===== src/rtl/compositor_pkg.sv =====
// Shared types and colour constants for the layer compositor.
package compositor_pkg;

  typedef enum logic [1:0] {
    MODE_NORMAL      = 2'd0,
    MODE_FRIGHT      = 2'd1,
    MODE_LEVEL_CLEAR = 2'd2
  } comp_mode_t;

  localparam logic [23:0] C_PELLET = 24'hFFB7AE;
  localparam logic [23:0] C_MAZE   = 24'h2121FF;
  localparam logic [23:0] C_FRIGHT = 24'h2121FF;
  localparam logic [23:0] C_WHITE  = 24'hFFFFFF;
  localparam logic [23:0] C_BLACK  = 24'h000000;

  // Ghost colour: frightened blue, flashing white near the end of fright.
  function automatic logic [23:0] ghost_colour(input comp_mode_t  mode,
                                               input logic        ending,
                                               input logic        blink,
                                               input logic [23:0] normal);
    if (mode == MODE_FRIGHT) begin
      return (ending && blink) ? C_WHITE : C_FRIGHT;
    end
    return normal;
  endfunction

endpackage


===== src/rtl/sprite_hit.sv =====
// Circle hit test for one sprite: (x-cx)^2 + (y-cy)^2 <= r^2, exact in 23 bits.
module sprite_hit (
  input  logic [9:0] draw_x_i,
  input  logic [9:0] draw_y_i,
  input  logic [9:0] spr_x_i,
  input  logic [9:0] spr_y_i,
  input  logic [9:0] spr_r_i,
  input  logic       en_i,
  output logic       hit_o
);

  logic signed [10:0] dx, dy;
  logic [9:0]         adx, ady;
  logic [22:0]        dist_sq, rad_sq;

  // Squares are taken on magnitudes so the sum stays unsigned and untruncated.
  always_comb begin
    dx      = $signed({1'b0, draw_x_i}) - $signed({1'b0, spr_x_i});
    dy      = $signed({1'b0, draw_y_i}) - $signed({1'b0, spr_y_i});
    adx     = dx[10] ? 10'(-dx) : dx[9:0];
    ady     = dy[10] ? 10'(-dy) : dy[9:0];
    dist_sq = 23'(adx) * 23'(adx) + 23'(ady) * 23'(ady);
    rad_sq  = 23'(spr_r_i) * 23'(spr_r_i);
    hit_o   = en_i && (dist_sq <= rad_sq);
  end

endmodule


===== src/rtl/layer_compositor.sv =====
// Pipelined pixel compositor: sprites > pellet > power pellet > maze > black.
module layer_compositor
  import compositor_pkg::*;
#(
  parameter int unsigned NUM_SPRITES  = 5,
  parameter int unsigned ROM_LATENCY  = 1,
  parameter int unsigned H_RES        = 640,
  parameter int unsigned MAZE_X_MIN   = 16,
  parameter int unsigned BLINK_FRAMES = 16
) (
  input  logic                      clk_i,
  input  logic                      rst_i,
  input  logic                      frame_start_i,
  input  logic [9:0]                draw_x_i,
  input  logic [9:0]                draw_y_i,
  input  logic                      blank_i,
  input  logic [10*NUM_SPRITES-1:0] sprite_x_i,
  input  logic [10*NUM_SPRITES-1:0] sprite_y_i,
  input  logic [10*NUM_SPRITES-1:0] sprite_r_i,
  input  logic [NUM_SPRITES-1:0]    sprite_en_i,
  input  logic [24*NUM_SPRITES-1:0] sprite_rgb_i,
  input  logic                      pellet_on_i,
  input  logic                      power_on_i,
  input  logic [1:0]                mode_req_i,
  input  logic                      fright_ending_i,
  output logic [18:0]               maze_rom_addr_o,
  input  logic                      maze_rom_data_i,
  output logic [7:0]                red_o,
  output logic [7:0]                green_o,
  output logic [7:0]                blue_o
);

  // Flag vector layout: {hits, pellet, power, blank, x_past_maze_min}
  localparam int unsigned FlagW = NUM_SPRITES + 4;
  localparam int unsigned CntW  = (BLINK_FRAMES > 1) ? $clog2(BLINK_FRAMES) : 1;

  logic [NUM_SPRITES-1:0] hit;
  logic [FlagW-1:0]       flags_in, flags_dly;
  logic [FlagW-1:0]       dly_q [ROM_LATENCY];

  comp_mode_t             mode_q, mode_d;
  logic [CntW-1:0]        frame_cnt_q, frame_cnt_d;
  logic                   blink_q, blink_d;
  logic [23:0]            rgb_q, rgb_d;

  for (genvar i = 0; i < NUM_SPRITES; i++) begin : g_hit
    sprite_hit u_sprite_hit (
      .draw_x_i (draw_x_i),
      .draw_y_i (draw_y_i),
      .spr_x_i  (sprite_x_i[10*i +: 10]),
      .spr_y_i  (sprite_y_i[10*i +: 10]),
      .spr_r_i  (sprite_r_i[10*i +: 10]),
      .en_i     (sprite_en_i[i]),
      .hit_o    (hit[i])
    );
  end

  // ROM address and stage-0 flag bundle.
  always_comb begin
    maze_rom_addr_o = 19'(draw_y_i) * 19'(H_RES) + 19'(draw_x_i);
    flags_in        = {hit, pellet_on_i, power_on_i, blank_i,
                       (draw_x_i > 10'(MAZE_X_MIN))};
  end

  // Delay flags by the ROM latency; a cleared blank bit keeps reset refill black.
  always_ff @(posedge clk_i or posedge rst_i) begin
    if (rst_i) begin
      for (int i = 0; i < int'(ROM_LATENCY); i++) dly_q[i] <= '0;
    end else begin
      dly_q[0] <= flags_in;
      for (int i = 1; i < int'(ROM_LATENCY); i++) dly_q[i] <= dly_q[i-1];
    end
  end

  assign flags_dly = dly_q[ROM_LATENCY-1];

  // Frame-synchronous mode latch and blink counter.
  always_comb begin
    mode_d      = mode_q;
    frame_cnt_d = frame_cnt_q;
    blink_d     = blink_q;
    if (frame_start_i) begin
      case (mode_req_i)
        2'd1:    mode_d = MODE_FRIGHT;
        2'd2:    mode_d = MODE_LEVEL_CLEAR;
        default: mode_d = MODE_NORMAL;
      endcase
      if (frame_cnt_q == CntW'(BLINK_FRAMES - 1)) begin
        frame_cnt_d = '0;
        blink_d     = ~blink_q;
      end else begin
        frame_cnt_d = frame_cnt_q + 1'b1;
      end
    end
  end

  // Frame state registers.
  always_ff @(posedge clk_i or posedge rst_i) begin
    if (rst_i) begin
      mode_q      <= MODE_NORMAL;
      frame_cnt_q <= '0;
      blink_q     <= 1'b0;
    end else begin
      mode_q      <= mode_d;
      frame_cnt_q <= frame_cnt_d;
      blink_q     <= blink_d;
    end
  end

  // Layer priority mux; lower layers first so higher ones overwrite.
  always_comb begin
    rgb_d = C_BLACK;
    if (maze_rom_data_i && flags_dly[0]) begin
      rgb_d = (mode_q == MODE_LEVEL_CLEAR && blink_q) ? C_WHITE : C_MAZE;
    end
    if (flags_dly[2] && !blink_q) rgb_d = C_PELLET;
    if (flags_dly[3])             rgb_d = C_PELLET;
    for (int i = int'(NUM_SPRITES) - 1; i >= 0; i--) begin
      if (flags_dly[4 + i]) begin
        if (i == 0) rgb_d = sprite_rgb_i[23:0];
        else        rgb_d = ghost_colour(mode_q, fright_ending_i, blink_q,
                                         sprite_rgb_i[24*i +: 24]);
      end
    end
    if (!flags_dly[1]) rgb_d = C_BLACK;
  end

  // Registered colour output.
  always_ff @(posedge clk_i or posedge rst_i) begin
    if (rst_i) rgb_q <= C_BLACK;
    else       rgb_q <= rgb_d;
  end

  assign red_o   = rgb_q[23:16];
  assign green_o = rgb_q[15:8];
  assign blue_o  = rgb_q[7:0];

endmodule


===== config.mk =====
export PLATFORM = ihp-sg13g2
export DESIGN_NAME = layer_compositor
export DESIGN_NICKNAME = d
export VERILOG_FILES = /design/src/rtl/compositor_pkg.sv /design/src/rtl/sprite_hit.sv /design/src/rtl/layer_compositor.sv
export SDC_FILE = /design/constraint.sdc
export NUM_CORES = 2
export LEC_CHECK = 0
export BUFFER_PORTS_ARGS = -buffer_cell sg13g2_buf_1
export CORE_ASPECT_RATIO = 1.2
export CORE_MARGIN = 20
export CORE_UTILIZATION = 45
export CTS_CLUSTER_DIAMETER = 200
export CTS_CLUSTER_SIZE = 6
export DETAILED_ROUTE_END_ITERATION = 8
export PLACE_DENSITY = 0.7
export SYNTH_ARGS = -nofsm -noshare
export SYNTH_HDL_FRONTEND = slang
export SYNTH_HIERARCHICAL = 1
export SYNTH_SLANG_ARGS = --single-unit

===== constraint.sdc =====
create_clock -name clk_i -period 7.03 [get_ports clk_i]
set_input_delay 1.0545 -clock clk_i [delete_from_list [all_inputs] [get_ports clk_i]]
set_output_delay 1.0545 -clock clk_i [all_outputs]
set_load 0.05 [all_outputs]

==> summary.md <==
| Metric | Value |
|---|---|
| Number of DRC markers after the initial detailed-route iteration | `8135` |
| Final standard cell area without fillers | `around 140000 um2` |
| Sum of buffers and inverters on the critical path | `9` |
| Post-layout utilization of the core | `0.4484` |
| Leading register cell type out of synthesis | `sg13g2_dfrbpq_1` |
| Final slew viol count | `0` |
| Final net count | `about 14000` |
| Run status | `completed` |
| Endpoint required time on the critical path | `slightly above 7 ns` |
| Post-route worst hold slack | `roughly 0.28 ns` |
| CTS tree | `built` |
| Stage delay of the slowest cell on the critical path | `~0.29 ns` |
| Initial DRT Pass Iterations | `5` |
| Area growth from synthesis to final layout | `-1.123%` |
| Number of failing hold endpoints at the final stage | `0` |
| Height of the chip | `~660 um` |
| Fraction of the yosys area taken by sequential cells | `0.01374` |
| Netlist area before placement | `around 140000 um2` |
| Slew at the pin closest to its max-slew limit | `around 0.52 ns` |
| Syn Nets | `14310` |
| Routability-driven placement congestion ratio | `0.5621` |
| Metal2 wire length | `170100 um` |
| Instance area at placement | `136200 um2` |
| Initial standard-cell utilization of the core | `0.4535` |
| Cell type of the slowest stage on the worst timing path | `sg13g2_a221oi_1` |
| Leading cell types by total area after synthesis | `sg13g2_xnor2_1, sg13g2_o21ai_1, sg13g2_nand2_1` |
| Post-synthesis cell type with the largest combined area | `sg13g2_xnor2_1` |
| Average vias per placed instance | `6.902` |
| Post-CTS clock slew at the launch and capture registers of the worst setup and hold paths | `around 0.03 ns` |
| Max H-tree Level | `3` |
| Most common cell after layout, fill and taps aside | `sg13g2_buf_1` |
| Total wirelength of the detailed-routed design | `between 300000 and 400000 um` |
| Die boundary width | `554.0 um` |
| Clock tree skew after final layout | `0.01444 ns` |
| Category of cells accounting for the largest share of critical-path delay | `compound AO/OA/AOI/OAI gates` |
| Num CTS Buffers | `9` |
| Via count of the first global-routing pass | `roughly 85000` |
| Max-Cap Viols | `0` |
| Post-route clock period utilization | `0.9665` |
| Class of the most critical hold timing path | `register to register` |
| FF-to-FF setup slack | `~5.3 ns` |
| Share of the synthesized area in the top cell type | `0.1239` |
| Gate count after technology mapping | `14000` |
| CP max FO | `8` |
| Setup violation total in the final timing report | `0` |
| Post-placement worst setup slack | `-0.3167 ns` |
| Category of the worst setup path launch point | `input pin` |
| I/O Buffers | `between 300 and 400` |
| Critical Setup Path Class | `input pin to register` |
| Most frequent cells in the layout | `sg13g2_buf_1, sg13g2_o21ai_1, sg13g2_nand2_1, sg13g2_nor2_1, sg13g2_xnor2_1` |
| Number of max-fanout violations in the final report | `0` |
| First-pass GRT wire length | `between 500000 and 600000 um` |
| Top-level I/O count | `roughly 350` |
| Post-route worst setup slack | `0.2354 ns` |
| Antenna violations before repair | `42` |
| Clock latency reported for the late side of the worst-skew pair | `0.19 ns` |
| Total DRC errors in the routed layout | `0` |
| Share of layout cells above drive strength 1 | `0.04130` |
| Total Metal4 wirelength after detailed routing | `approximately 44000 um` |
| Synth Warn # | `8` |
| Clock Sink Count | `40` |
| Number of tap instances | `0` |
| Total routing resource utilization after global routing | `0.1208` |
| Detail Route Metal3 WL | `152200 um` |
| Final Critical Period | `between 6 and 7 ns` |
| Placeable Area | `between 300000 and 400000 um2` |
| WL/cell | `~26 um` |
| Count of unique library cells instantiated by Yosys | `between 40 and 50` |
| Cts hold-fix bufs | `0` |
| Overall via count from detail_route | `between 90000 and 100k` |
| Endpoint class of the critical path | `register` |
| GRT Residual Overflow | `0` |
| Post-synthesis register bit count | `40` |
| Routed Antenna Nets | `0` |
| Root Driver | `sg13g2_buf_16` |
| Overall die area | `~360000 um2` |
| Timing-limited maximum frequency | `~0.15 GHz` |
| Data arrival time of the critical path | `about 6.9 ns` |
| Clock Tree Buf Depth | `2` |
| Final HPWL DP | `around 310000 um` |
| Row count | `between 150 and 200` |
| Syn Area/Cell | `between 10 and 15 um2` |
| Pin count of the biggest net entering global routing | `9` |
| Max_slew headroom | `0.7917` |
-- cells in the mapped netlist (261+ instances only) --
master / number
sg13g2_and2_1: 433
sg13g2_buf_2: 371
sg13g2_inv_1: 374
sg13g2_nand3_1: 576
sg13g2_a22oi_1: 387
sg13g2_a221oi_1: 374
sg13g2_nor3_1: 420
sg13g2_nor2b_1: 261
sg13g2_xnor2_1: 1217
sg13g2_buf_1: 1087
sg13g2_nand2_1: 1473
sg13g2_o21ai_1: 1482
sg13g2_a21oi_1: 1076
sg13g2_a21o_1: 375
sg13g2_xor2_1: 474
sg13g2_nor2_1: 1324
sg13g2_nand2b_1: 336
-- timing repair --
item | in CTS | in global routing
gates cloned | 0 | 0
setup endpoints to repair | 2 | 5
setup buffers | 3 | 479
gates resized for setup | 0 | 118
pin swaps | 2 | 260
-- state kept, by name, summed over array words and instances, names as in the netlist --
| name | flops |
|---|---|
| frame_cnt_q | 4 |
| rgb_q | 24 |
| dly_q | 9 |
| blink_q | 1 |
| mode_q | 2 |
-- layer usage --
layer | GRT usage | up-vias | part of all wire
Metal1 | - | 48110 | -
Metal2 | 0.2978 | 44040 | 0.46
Metal4 | 0.01353 | 162 | 0.12
Metal5 | 0.0001674 | - | 0.0036
Metal3 | 0.1829 | 5351 | 0.41
-- final timing paths --
kind,start,end,cells past startpoint
max in group asynchronous,rst_i,dly_q[5],4
hold reg to reg,frame_cnt_q[2],frame_cnt_q[2],1
setup reg to reg,dly_q[6],rgb_q[17],9
hold / removal,frame_cnt_q[2],frame_cnt_q[2],1
min in group asynchronous,rst_i,rgb_q[16],2
setup / recovery,draw_x_i[2],dly_q[5],41
-- metrics by stage --
step / cells / TNS, ns
finish: 14150 / 0
floorplan: 14000 / 0
global route: 14150 / -0.3952
global placement: 13650 / -0.5781
CTS: 13660 / 0
detailed placement: 13650 / -1.283
-- logic make-up after synthesis --
family,after synthesis,share of synthesized area
buf+inv,2186,0.1370
compound gates,3785,0.2729
mux,216,0.02748
xor+xnor,1691,0.1721
flops,40,0.01374
simple gates,6084,0.3769
-- worst register-to-register path, stage by stage (launching register included) --
cell,delay (ns)
sg13g2_dfrbpq_1,0.36
sg13g2_buf_1,0.23
sg13g2_buf_1,0.20
sg13g2_buf_1,0.19
sg13g2_buf_1,0.19
sg13g2_nor3_1,0.09
sg13g2_nor3_1,0.11
sg13g2_a21oi_1,0.05
sg13g2_o21ai_1,0.10
sg13g2_and2_1,0.10
-- area by class of cell --
| cell class | instances | area (um2) |
|---|---|---|
| fillers | 20980 | 173500 |
| multi-input cells | 11780 | 121600 |
| repair buffers | 1930 | 14930 |
| inverters | 386 | 2123 |
| flip-flops and latches | 40 | 1960 |
| clock buffers | 9 | 408.2 |
| diodes | 9 | 48.99 |
Power is left out: the tool's default activity adds up to more than one toggle a clock period on the data nets, which glitch-free logic cannot reach.
